[src/rtl/multicycle_add_ctrl.sv]
// rtl/multicycle_add_ctrl.sv - operand launch / settle / capture controller around a ripple-carry adder
//
// Launches an operand pair onto the adder inputs, holds it stable for SETTLE
// clock edges while the carry chain settles, then captures the WIDTH+1 bit sum
// and offers it downstream on a valid/ready handshake.
//
// Ports:
//   i_clk, i_rst_n      clock (rising edge), asynchronous active-low reset
//   i_valid, o_ready    operand handshake (i_a, i_b)
//   o_add1, o_add2      registered operands driving the adder inputs
//   i_sum               adder result, carry-out in the MSB
//   o_valid, i_ready    result handshake (o_result)
//   o_busy              high whenever not idle
//   o_count             completed transactions, modulo 256

module multicycle_add_ctrl #(
    parameter int WIDTH  = 8,
    parameter int SETTLE = 3
) (
    input  logic             i_clk,
    input  logic             i_rst_n,
    input  logic             i_valid,
    output logic             o_ready,
    input  logic [WIDTH-1:0] i_a,
    input  logic [WIDTH-1:0] i_b,
    output logic [WIDTH-1:0] o_add1,
    output logic [WIDTH-1:0] o_add2,
    input  logic [WIDTH:0]   i_sum,
    output logic             o_valid,
    input  logic             i_ready,
    output logic [WIDTH:0]   o_result,
    output logic             o_busy,
    output logic [7:0]       o_count
);

    localparam int CW = $clog2(SETTLE + 1);
    localparam logic [CW-1:0] CNT_LOAD = CW'(SETTLE - 1);

    typedef enum logic [1:0] {
        ST_IDLE   = 2'd0,
        ST_SETTLE = 2'd1,
        ST_HOLD   = 2'd2
    } state_t;

    state_t        state;
    logic [CW-1:0] settle_cnt;

    // Only the handshake/busy flags are decoded from state; everything else is
    // a flop so the adder inputs never see combinational glitches.
    assign o_ready = (state == ST_IDLE);
    assign o_busy  = (state != ST_IDLE);

    always_ff @(posedge i_clk or negedge i_rst_n) begin
        if (!i_rst_n) begin
            state      <= ST_IDLE;
            settle_cnt <= '0;
            o_add1     <= '0;
            o_add2     <= '0;
            o_result   <= '0;
            o_valid    <= 1'b0;
            o_count    <= 8'd0;
        end else begin
            case (state)
                ST_IDLE: begin
                    if (i_valid) begin
                        o_add1     <= i_a;
                        o_add2     <= i_b;
                        settle_cnt <= CNT_LOAD;
                        state      <= ST_SETTLE;
                    end
                end

                ST_SETTLE: begin
                    // The adder output is only trusted on the last edge of the
                    // window; anything it does before that is ignored.
                    if (settle_cnt != '0) begin
                        settle_cnt <= settle_cnt - CW'(1);
                    end else begin
                        o_result <= i_sum;
                        o_valid  <= 1'b1;
                        state    <= ST_HOLD;
                    end
                end

                ST_HOLD: begin
                    if (i_ready) begin
                        o_valid <= 1'b0;
                        o_count <= o_count + 8'd1;
                        state   <= ST_IDLE;
                    end
                end

                default: begin
                    state   <= ST_IDLE;
                    o_valid <= 1'b0;
                end
            endcase
        end
    end

endmodule

[config.mk]
export PLATFORM = asap7
export DESIGN_NAME = multicycle_add_ctrl
export DESIGN_NICKNAME = d
export VERILOG_FILES = /design/src/rtl/multicycle_add_ctrl.sv
export SDC_FILE = /design/constraint.sdc
export NUM_CORES = 1
export LEC_CHECK = 0
export BUFFER_PORTS_ARGS = -buffer_cell BUFx4_ASAP7_75t_R
export CAP_MARGIN = 15
export CORE_UTILIZATION = 51
export CORNER = TC
export CTS_CLUSTER_DIAMETER = 8
export DETAILED_ROUTE_END_ITERATION = 16
export GPL_TIMING_DRIVEN = 0
export HOLD_SLACK_MARGIN = 5.0
export PLACE_DENSITY = 0.81
export RECOVER_POWER = 50
export REMOVE_ABC_BUFFERS = 1
export SKIP_CTS_REPAIR_TIMING = 1
export SYNTH_ARGS = -nofsm -noshare
export SYNTH_HDL_FRONTEND = slang
export SYNTH_SLANG_ARGS = --single-unit
[constraint.sdc]
# times in ps, capacitances in fF
create_clock -name i_clk -period 290 [get_ports i_clk]
set_input_delay 43.5 -clock i_clk [delete_from_list [all_inputs] [get_ports i_clk]]
set_output_delay 43.5 -clock i_clk [all_outputs]
set_load 0.5 [all_outputs]
### Word-level counts from Yosys, hierarchy flattened

Cells that the tools add are included.
Widths: inputs -> output; s select.

* equal/unequal tests: 6
* mux-type cells: 10
* add/sub/neg operators: 2
* bitwise gates (word level): 2
* reduce and logical (&&, ||, !) cells: 10

Operator list (count)
* $mux 2: 5
* $reduce_and 3->1: 3
* $add 8x1->8 const B: 1
* $ne 2x2->1 const B: 4
* $pmux 2 s3: 1
* $reduce_and 2->1: 3
* $reduce_bool 2->1: 3
* $pmux 2 s2: 1
* $pmux 1 s3: 1
* $eq 2x1->1 const B: 1
* $eq 2x2->1 const B: 1
* $logic_not 2->1: 1
* $mux 1: 2
* $not 1->1: 2
* $sub 2x1->2 const B: 1

* register bits: 38
* output and inout bits: 36
* input port bits: 29

### Longest topological paths before layout

Gate-level depths: netlist of the first run.

* depth in word-level cells: 3
* mapped depth: 5
* gate-level depth less buffers: 4

### Worst setup path after synthesis of the first run

Ideal clock, no wire load.

* path kind: register to register
* start: register state[0]
* end: register o_count[6]
* data arrival time: 221.3 ps
* path buffers: 0
* data required time: 265.8 ps
* setup time: 24.2 ps
* stages on the path, launching flop included: 5
* slack: 44.5 ps
* cell sequence: DFFASRHQNx1 > INVx2 > OR5x1 > OR5x1 > XNOR2x1

* longest elaborated chain between the ends: 2

Ends and longest elaborated chain
* start: declaration: line 45 `state_t state;`
* start signal: assignment: line 55 `state <= ST_IDLE;`
* start signal: assignment: line 69 `state <= ST_SETTLE;`
* start signal: assignment: line 81 `state <= ST_HOLD;`
* $eq 2x2->1: line 63 `case (state)`
* $reduce_and 2->1 (no line)
* end signal: assignment: line 88 `o_count <= o_count + 8'd1;`
* end: declaration: line 33 `output logic [7:0] o_count`

Every way passes these cells.
A chain may end at the register's enable or synchronous reset.

### Worst setup path in the final report of the first run

Ends and elaborated chain as after synthesis.

==> results.py, run 1 <==
metrics = {
    "cts": {
        "cts_tree": "built",
        "h-tree-depth": 2,
        "clkSinkCount": 38,
        "number_of_buffers_created_by_cts": 5,
        "insertion_delay_of_the_later_clocked_pin_in_the_worst_skew_pair_ps": 50,
        "cts.root.buffer_cell": "BUFx2_ASAP7_75t_R",
        "worst_setup_hold_path_clk_slew_ps": 31,
        "max-clock-path-buffers": 2,
    },
    "timing": {
        "worst_slew_pin_slew_ps": 163,
        "grt_setup_unrepaired": "false",
        "final_report_hold_violation_count": 0,
        "slew-limit-headroom_pct": 49.0,
        "post-route-min-period_ps": 263,
        "timing.clock.skew_ps": 3.81,
        "max_freq_mhz": 3810,
        "layout_worst_path_cycle_share_pct": 90.5,
        "maxSlewViolCount": 0,
        "setup_viol_count_final": 0,
    },
    "pwr": {
        "power.total_uw": 755,
        "share_clk_of_total_power_pct": 9.2,
        "ir_drop_mv": 4.10,
        "p_comb_share_pct": 47.6,
        "total_leakage_power_nw": 22.0,
        "power_density_nw_per_um2": 22000,
        "power.switching_uw": 246,
        "power.internal_uw": 509,
        "power_switching_share_pct": 32.6,
        "p_seq_share_pct": 43.2,
    },
    "routing": {
        "routed_wirelength_um": 426,
        "route.antenna.remaining_nets": 0,
        "routed_via_density": 5.30,
        "detail_route.drc_violations": 0,
        "wire_per_inst_um": 1.33,
        "drt_iter0_drc": 12,
        "drt_pass1_iterations": 3,
        "via_count": 1695,
    },
    "die": {
        "num_rows": 25,
        "die_width_um": 8.95,
        "top_level_i_o_count": 65,
        "floorplan.initialDensity_pct": 52.9,
        "fp.coreArea_sq_um": 46.7,
        "floorplan.die.height_um": 8.95,
        "die_area_sq_um": 80.2,
    },
    "logic_synthesis": {
        "yosys.area.top_type": "DFFASRHQNx1_ASAP7_75t_R",
        "asyncSetResetFlopFracSynth_pct": 100,
        "top_area_cell_type_share_of_the_netlist_area_pct": 58.4,
        "synthesis.instances": 167,
        "synth.distinct_cells": 20,
        "yosys_register_bits": 38,
        "top_cells_by_area_synth": "DFFASRHQNx1_ASAP7_75t_R (58%), AO21x1_ASAP7_75t_R (10%), NOR2x1_ASAP7_75t_R (9.2%)",
        "yosysWarningCount": 1,
        "post_synthesis_cell_area_sq_um": 24.7,
        "syn-mean-instance-area_sq_um": 0.148,
        "synth.yosys.seq_area_share_pct": 58.4,
        "dominantRegCellSynth": "DFFASRHQNx1_ASAP7_75t_R",
    },
    "finish": {
        "nNetsFinal": 299,
        "finish.instance_area_sq_um": 34.4,
        "n_fill_cell": 255,
        "drive_above_1_share_pct": 31.5,
        "n_antenna_cell": 0,
        "area_delta_synth_final_pct": 39.2,
    },
    "worst_setup_path": {
        "reg2reg_depth": 4,
        "worst_setup_path_end_kind": "flip-flop",
        "start_kind": "flip-flop",
        "rr_endpoint": "o_count[6]$_DFFE_PN0P_",
        "crit_path_max_fanout": 7,
        "crit_arrival_ps": 296,
        "crit_type": "reg2reg",
        "worstPathRequired_ps": 323,
        "regToRegStartpoint": "state[0]$_DFFE_PN0P_",
        "ff2ff_setup_slack_ps": 27,
    },
    "place": {
        "placement.io_buffers": 64,
        "dpl.hpwl_um": 329,
        "place_area_sq_um": 33.8,
        "gp_routability_congestion": 0.524,
    },
    "grt": {
        "first_pass_grt_wire_length_um": 711,
        "grt_max_degree": 39,
        "grt_usage_pct": 7.05,
        "global_route.overflow_total": 0,
        "vias_in_the_first_global_route": 1652,
    },
    "worst_hold_path": {
        "worstHoldEndpoint": "o_result[5]$_DFFE_PN0P_",
        "min-delay-path-class": "in2reg",
        "min_from": "i_sum[5]",
        "hold_depth": 2,
    },
    "job": {
        "cap_violations": 0,
    },
    "run_status": {
        "outcome": "finished, final reports clean",
    },
}
[logic make-up (layout without fill, tap and decap cells)]
group / Yosys count / count (layout) / share of synthesized area (%)
compound gates: 33 / 33 / 12.1
flops: 38 / 38 / 58.4
other cells: 1 / 38 / 0.177
xor+xnor: 7 / 7 / 4.73
buf+inv: 46 / 112 / 9.22
simple gates: 42 / 42 / 15.4
[cells in the final DEF (no fill, tap or decap), drive strengths merged, types with 3 or more instances in the layout]
master / synthesis / routed
BUF: 6 / 72
INV: 40 / 40
DFFASRHQN: 38 / 38
TIEHI: 1 / 38
AO21: 29 / 29
NOR2: 26 / 26
XNOR2: 7 / 7
AND3: 4 / 4
OR5: 3 / 3
[power by group through the flow]
stage                     combinational (mW)  clock [mW]  sequential, mW
final                                  0.359      0.0696           0.326
after global routing                   0.380      0.0758           0.333
after CTS                              0.363      0.0713           0.327
after detailed placement               0.362           0           0.332
after global placement                 0.357           0           0.330
after floorplan                        0.207           0           0.323
[per-layer routing]
| layer | wire (um) | global-route usage [%] |
|---|---|---|
| M2 | 149 | 14.5 |
| M3 | 184 | 12.6 |
| M4 | 62 | 4.67 |
| M5 | 29 | 3.30 |
| M6 | 0 | 0 |
| M7 | 0 | 0 |
[cell type report]
class | instances | area (sq um) | share of cell area [%]
Tap cell | 50 | 1.46 | 4.24
Clock buffer | 7 | 0.510 | 1.49
Sequential cell | 38 | 14.4 | 41.9
Tie cell | 38 | 1.66 | 4.84
Multi-Input combinational cell | 82 | 7.98 | 23.2
Timing Repair Buffer | 65 | 6.58 | 19.1
Inverter | 40 | 1.76 | 5.14
[flip-flops by register name, indices dropped and copies added (netlist names)]
signal	count
o_count	8
o_valid	1
o_result	9
state	2
o_add2	8
o_add1	8
settle_cnt	2
[worst max-delay path by stage]
stage | startpoint | to | slack (ps) | cells past startpoint
after CTS | state[1]$_DFFE_PN0P_ | o_add1[2]$_DFFE_PN0P_ | -22 | 3
after global routing | state[0]$_DFFE_PN0P_ | o_count[6]$_DFFE_PN0P_ | 14 | 4
after global placement | state[1]$_DFFE_PN0P_ | o_add2[1]$_DFFE_PN0P_ | -13 | 2
after floorplan | state[1]$_DFFE_PN0P_ | o_add1[0]$_DFFE_PN0P_ | 12 | 3
after detailed placement | state[1]$_DFFE_PN0P_ | o_add1[2]$_DFFE_PN0P_ | -17 | 3
final | state[0]$_DFFE_PN0P_ | o_count[6]$_DFFE_PN0P_ | 27 | 4
[per-stage QoR]
stage	std cells	TNS, ps	hold slack (ps)	setup slack [ps]	util (%)
after global routing	320	0	9.63	14.3	73.6
after floorplan	198	0	22.3	12.1	-
final	320	0	15.2	27.4	73.6
after global placement	312	-189	64.7	-12.9	72.4
after CTS	319	-316	2.76	-22.3	73.5
after detailed placement	312	-236	64.9	-17.3	72.4
[cell usage after synthesis, drive strengths merged, types with 3 or more instances]
master      n
INV        40
DFFASRHQN  38
AO21       29
NOR2       26
XNOR2       7
BUF         6
AND3        4
OR5         3
[worst max-delay path, stage by stage, from the launching register on]
cell	delay, ps
DFFASRHQNx1_ASAP7_75t_R	87
INVx2_ASAP7_75t_R	24
OR5x1_ASAP7_75t_R	61
OR5x1_ASAP7_75t_R	58
XNOR2x1_ASAP7_75t_R	14
Note: power is estimated with default switching activity, not from simulation.
==> inputs of run 2 (changes only) <==
- CELL_PAD_IN_SITES_DETAIL_PLACEMENT: unset -> 0
- CELL_PAD_IN_SITES_GLOBAL_PLACEMENT: unset -> 1
- CORE_MARGIN: unset -> 1.2
- CORE_UTILIZATION: 51 -> 40
- PLACE_DENSITY: 0.81 -> unset
- PLACE_DENSITY_LB_ADDON: unset -> 0.1
- TNS_END_PERCENT: unset -> 50
==> run 2 against run 1 <==
  * Critical path depth is the same
  * Design area up 0.51%
  * Register-to-register slack lost 2 ps
==> results.py, run 2 (same netlist as run 1, synthesis figures left out) <==
metrics = {
    "finish": {
        "regMostFlops": "o_result",
        "largest_register_ffs": 9,
        "sequential_cell_area_sq_um": 14.4,
        "final_common_cell": "BUFx4_ASAP7_75t_R",
        "n_fill_cell": 328,
        "commonest_cells_after_routing_fill_and_taps_aside": "BUFx4_ASAP7_75t_R (63), INVx1_ASAP7_75t_R (39), DFFASRHQNx1_ASAP7_75t_R (38), TIEHIx1_ASAP7_75t_R (38), AO21x1_ASAP7_75t_R (29)",
        "n_antenna_cell": 0,
        "multiInputGateArea_sq_um": 7.98,
        "nNetsFinal": 299,
        "final-instance-count-excl-fill": 326,
        "area_delta_synth_final_pct": 40.0,
        "drive_above_1_share_pct": 31.5,
    },
    "grt": {
        "grt_usage_pct": 5.57,
        "global_route.overflow_total": 0,
        "vias_in_the_first_global_route": 1668,
        "grt_max_degree": 39,
        "first_pass_grt_wire_length_um": 731,
    },
    "timing": {
        "finalHoldWorstSlack_ps": 14.3,
        "slew-limit-headroom_pct": 46.6,
        "setup_total_negative_slack_ps": 0,
        "max_freq_mhz": 3780,
        "final_report_hold_violation_count": 0,
        "worst_slew_pin_slew_ps": 171,
        "grt_setup_unrepaired": "false",
        "layout_worst_path_cycle_share_pct": 91.2,
        "timing.clock.skew_ps": 4.72,
        "maxSlewViolCount": 0,
        "post-route-min-period_ps": 264,
        "setup_viol_count_final": 0,
    },
    "worst_setup_path": {
        "crit_type": "reg2reg",
        "regToRegStartpoint": "state[0]$_DFFE_PN0P_",
        "crit_path_max_fanout": 7,
        "worstPathRequired_ps": 324,
        "crit_arrival_ps": 298,
        "start_kind": "flip-flop",
        "launch_point_of_the_worst_path": "state[0]$_DFFE_PN0P_",
        "worst_setup_path_end_kind": "flip-flop",
    },
    "routing": {
        "detail_route.drc_violations": 0,
        "via_count": 1722,
        "routed_via_density": 5.28,
        "drt_pass1_iterations": 2,
        "routed_wirelength_um": 450,
        "route.antenna.remaining_nets": 0,
        "wire_per_inst_um": 1.38,
        "drt_iter0_drc": 25,
    },
    "job": {
        "cap_violations": 0,
    },
    "place": {
        "numPlacedInstances": 318,
        "placement.io_buffers": 64,
        "gp_routability_congestion": 0.510,
        "dpl.hpwl_um": 335,
    },
    "pwr": {
        "p_seq_share_pct": 43.1,
        "total_leakage_power_nw": 22.0,
        "share_clk_of_total_power_pct": 9.4,
        "ir_drop_mv": 4.10,
        "p_comb_share_pct": 47.5,
        "power_density_nw_per_um2": 21900,
        "power_switching_share_pct": 32.5,
        "power.total_uw": 755,
        "power.internal_uw": 509,
        "power.switching_uw": 246,
    },
    "cts": {
        "cts_tree": "built",
        "max-clock-path-buffers": 2,
        "number_of_buffers_created_by_cts": 5,
        "clkSinkCount": 38,
        "insertion_delay_of_the_later_clocked_pin_in_the_worst_skew_pair_ps": 52,
        "cts.root.buffer_cell": "BUFx2_ASAP7_75t_R",
        "worst_setup_hold_path_clk_slew_ps": 33,
        "h-tree-depth": 2,
    },
    "die": {
        "die_width_um": 10.3,
        "top_level_i_o_count": 65,
        "num_rows": 28,
        "floorplan.die.height_um": 10.3,
        "die_area_sq_um": 105,
        "fp.coreArea_sq_um": 58.8,
        "floorplan.initialDensity_pct": 42.0,
    },
    "run_status": {
        "outcome": "finished, final reports clean",
    },
    "worst_hold_path": {
        "min_from": "i_sum[6]",
        "min-delay-path-class": "in2reg",
    },
}
==> run 2: per-stage QoR <==
| step | util [%] | setup slack, ps | area, sq um |
|---|---|---|---|
| 3_5_place_dp | 57.7 | -18.2 | 33.9 |
| 5_1_grt | 58.7 | 15.5 | 34.5 |
| 2_1_floorplan | - | 12.1 | 25.8 |
| 3_3_place_gp | 57.7 | -16.1 | 33.9 |
| 6_report | 58.7 | 25.6 | 34.5 |
| 4_1_cts | 58.6 | -25.3 | 34.5 |
==> run 2: cell type report <==
type	instances	share of cell area [%]
multi-input cells	82	23.1
clock buffers	7	1.48
inverters	40	5.11
tie cells	38	4.81
well taps	56	4.73
repair buffers	65	19.0
flip-flops and latches	38	41.7
==> run 2: final timing paths <==
check	slack (ps)	cells after the start	to
setup reg to reg	26	4	o_count[6]$_DFFE_PN0P_
hold / removal	14	2	o_result[6]$_DFFE_PN0P_
hold reg to reg	64	2	o_count[7]$_DFFE_PN0P_
min in group asynchronous	31	2	o_result[2]$_DFFE_PN0P_
max in group asynchronous	221	2	o_count[0]$_DFFE_PN0P_
setup / recovery	26	4	o_count[6]$_DFFE_PN0P_
==> run 2: routing by layer <==
| layer | routed length (um) | GRT usage, % | vias up |
|---|---|---|---|
| M5 | 46 | 3.57 | 0 |
| M1 | - | - | 668 |
| M7 | 0 | 0 | - |
| M3 | 188 | 9.78 | 98 |
| M6 | 0 | 0 | 0 |
| M2 | 161 | 11.3 | 906 |
| M4 | 53 | 3.05 | 50 |
==> run 2: power groups by stage <==
stage | logic [mW] | clock network, mW | registers [mW]
after global placement | 0.361 | 0 | 0.330
after global routing | 0.380 | 0.0783 | 0.331
after CTS | 0.365 | 0.0736 | 0.326
after floorplan | 0.207 | 0 | 0.323
final | 0.358 | 0.0713 | 0.325
after detailed placement | 0.363 | 0 | 0.331
==> run 2: critical path, cell delays in order (launching register included) <==
cell                     delay, ps
DFFASRHQNx1_ASAP7_75t_R         88
INVx2_ASAP7_75t_R               24
OR5x1_ASAP7_75t_R               61
OR5x1_ASAP7_75t_R               58
XNOR2x1_ASAP7_75t_R             14
==> inputs of run 3 (changes only) <==
- CELL_PAD_IN_SITES_DETAIL_PLACEMENT: 0 -> 1
- RECOVER_POWER: 50 -> unset
==> run 3 against run 2 <==
  * Non-clock buffer count unchanged
  * Sequential power about the same
  * First-iteration DRC count decreased by 72%
  * Sequential share of layout area decreased by 0.16 points
  * Combinational power about the same
  * Setup slack got worse by 3.4 ps
  * Final cell count unchanged
  * Wire length increased by 8.9%
==> results.py, run 3 (same netlist as run 1, synthesis figures left out) <==
metrics = {
    "place": {
        "gp_routability_congestion": 0.510,
        "dpl.hpwl_um": 383,
        "preCtsSetupSlack_ps": -21.5,
        "placement.io_buffers": 64,
    },
    "finish": {
        "area_delta_synth_final_pct": 40.5,
        "drive_above_1_share_pct": 31.5,
        "sequential_cell_area_sq_um": 14.4,
        "n_fill_cell": 443,
        "multiInputGateArea_sq_um": 7.98,
        "largest_register_ffs": 9,
        "final_common_cell": "BUFx4_ASAP7_75t_R",
        "commonest_cells_after_routing_fill_and_taps_aside": "BUFx4_ASAP7_75t_R (64), INVx1_ASAP7_75t_R (39), DFFASRHQNx1_ASAP7_75t_R (38), TIEHIx1_ASAP7_75t_R (38), AO21x1_ASAP7_75t_R (29)",
        "final_util_pct": 59.0,
        "regMostFlops": "o_result",
        "n_antenna_cell": 0,
        "nNetsFinal": 299,
    },
    "timing": {
        "max_freq_mhz": 3730,
        "post-route-min-period_ps": 268,
        "finalHoldWorstSlack_ps": 12.9,
        "layout_worst_path_cycle_share_pct": 92.4,
        "grt_setup_unrepaired": "false",
        "worst_slew_pin_slew_ps": 148,
        "post-route-worst-setup-slack_ps": 22.2,
        "timing.clock.skew_ps": 5.21,
        "slew-limit-headroom_pct": 53.8,
        "maxSlewViolCount": 0,
        "setup_viol_count_final": 0,
        "final_report_hold_violation_count": 0,
    },
    "cts": {
        "cts.root.buffer_cell": "BUFx2_ASAP7_75t_R",
        "clkSinkCount": 38,
        "cts_tree": "built",
        "number_of_buffers_created_by_cts": 5,
        "worst_setup_hold_path_clk_slew_ps": 35,
        "insertion_delay_of_the_later_clocked_pin_in_the_worst_skew_pair_ps": 52,
        "max-clock-path-buffers": 2,
        "h-tree-depth": 2,
    },
    "routing": {
        "detail_route.drc_violations": 0,
        "routed_via_density": 5.23,
        "routed_wirelength_um": 490,
        "route.antenna.remaining_nets": 0,
        "drt_iter0_drc": 7,
        "via_count": 1705,
        "wire_per_inst_um": 1.50,
        "drt_pass1_iterations": 2,
    },
    "worst_setup_path": {
        "crit_chain": "INVx2 -> OR5x1 -> OR5x1 -> XNOR2x1",
        "crit_path_max_fanout": 7,
        "worstPathRequired_ps": 325,
        "reg2reg_depth": 4,
        "crit_arrival_ps": 303,
        "ff2ff_setup_slack_ps": 22,
        "path_buf_inv": 1,
        "crit_path_frequent_cell": "OR5x1_ASAP7_75t_R",
        "worst_setup_path_end_kind": "flip-flop",
        "start_kind": "flip-flop",
        "worst_path_max_delay_cell": "DFFASRHQNx1_ASAP7_75t_R",
        "cp_top_family": "simple AND/OR/NAND/NOR gates",
        "launch_point_of_the_worst_path": "state[0]$_DFFE_PN0P_",
        "critPathMaxStageDelay_ps": 89,
        "rr_endpoint": "o_count[7]$_DFFE_PN0P_",
        "crit_type": "reg2reg",
        "regToRegStartpoint": "state[0]$_DFFE_PN0P_",
    },
    "pwr": {
        "p_seq_share_pct": 42.6,
        "p_comb_share_pct": 47.1,
        "share_clk_of_total_power_pct": 10.4,
        "ir_drop_mv": 4.52,
        "total_leakage_power_nw": 22.2,
        "power_switching_share_pct": 32.8,
        "power.internal_uw": 515,
        "power_density_nw_per_um2": 22100,
        "power.switching_uw": 252,
    },
    "grt": {
        "first_pass_grt_wire_length_um": 790,
        "busiest_layer": "M2",
        "globalRoutem3Util_pct": 11.6,
        "grt_util_m2_pct": 11.9,
        "global_route.usage.m4_pct": 2.85,
        "grt_usage_pct": 6.04,
        "grt_max_degree": 39,
        "vias_in_the_first_global_route": 1734,
        "global_route.overflow_total": 0,
    },
    "worst_hold_path": {
        "worstHoldEndpoint": "o_add1[5]$_DFFE_PN0P_",
        "hold_depth": 2,
        "min-delay-path-class": "in2reg",
        "min_from": "i_a[5]",
    },
    "die": {
        "die_area_sq_um": 105,
        "top_level_i_o_count": 65,
        "floorplan.die.height_um": 10.3,
        "floorplan.initialDensity_pct": 42.0,
        "num_rows": 28,
        "fp.coreArea_sq_um": 58.8,
        "die_width_um": 10.3,
    },
    "run_status": {
        "outcome": "finished, final reports clean",
    },
    "job": {
        "cap_violations": 0,
    },
}
## run 3: layout make-up
cell class,count,area share [%]
inverter,40,5.09
clock inverter,1,0.210
tie,38,4.80
clock buffer,6,1.56
timing repair buffer,65,19.1
tap,56,4.71
multi-input combinational,82,23.0
sequential,38,41.6
## run 3: per-layer routing
layer,up-vias,wire length (um)
M6,0,0
M2,899,169
M3,93,224
M7,-,0
M1,668,-
M5,0,49
M4,45,46
## run 3: how the worst max path moves through the flow
stage                     cells past startpoint  slack [ps]                     end
after floorplan                               3          12   o_add1[0]$_DFFE_PN0P_
after global placement                        3         -16   o_add2[2]$_DFFE_PN0P_
after detailed placement                      2         -22   o_add1[3]$_DFFE_PN0P_
after CTS                                     3         -24   o_add2[6]$_DFFE_PN0P_
after global routing                          4          14  o_count[7]$_DFFE_PN0P_
final                                         4          22  o_count[7]$_DFFE_PN0P_
## run 3: metrics by stage
step / TNS (ps) / instances / total power [mW] / cell area (sq um)
after floorplan: 0 / 198 / 0.531 / 25.8
after global placement: -244 / 318 / 0.691 / 33.9
after detailed placement: -281 / 318 / 0.699 / 33.9
after CTS: -346 / 325 / 0.776 / 34.6
after global routing: 0 / 326 / 0.803 / 34.7
final: 0 / 326 / 0.767 / 34.7
## run 3: worst reg2reg max path: stages, from the launching register on
cell and delay (ps):
DFFASRHQNx1_ASAP7_75t_R 89, INVx2_ASAP7_75t_R 26, OR5x1_ASAP7_75t_R 62, OR5x1_ASAP7_75t_R 59, XNOR2x1_ASAP7_75t_R 15
## run 3: power by group through the flow
stage,clock network [mW],logic [mW],registers [mW]
after global routing,0.0856,0.385,0.332
after detailed placement,0,0.367,0.332
after CTS,0.0814,0.368,0.327
after floorplan,0,0.207,0.323
after global placement,0,0.361,0.330
final,0.0795,0.361,0.326
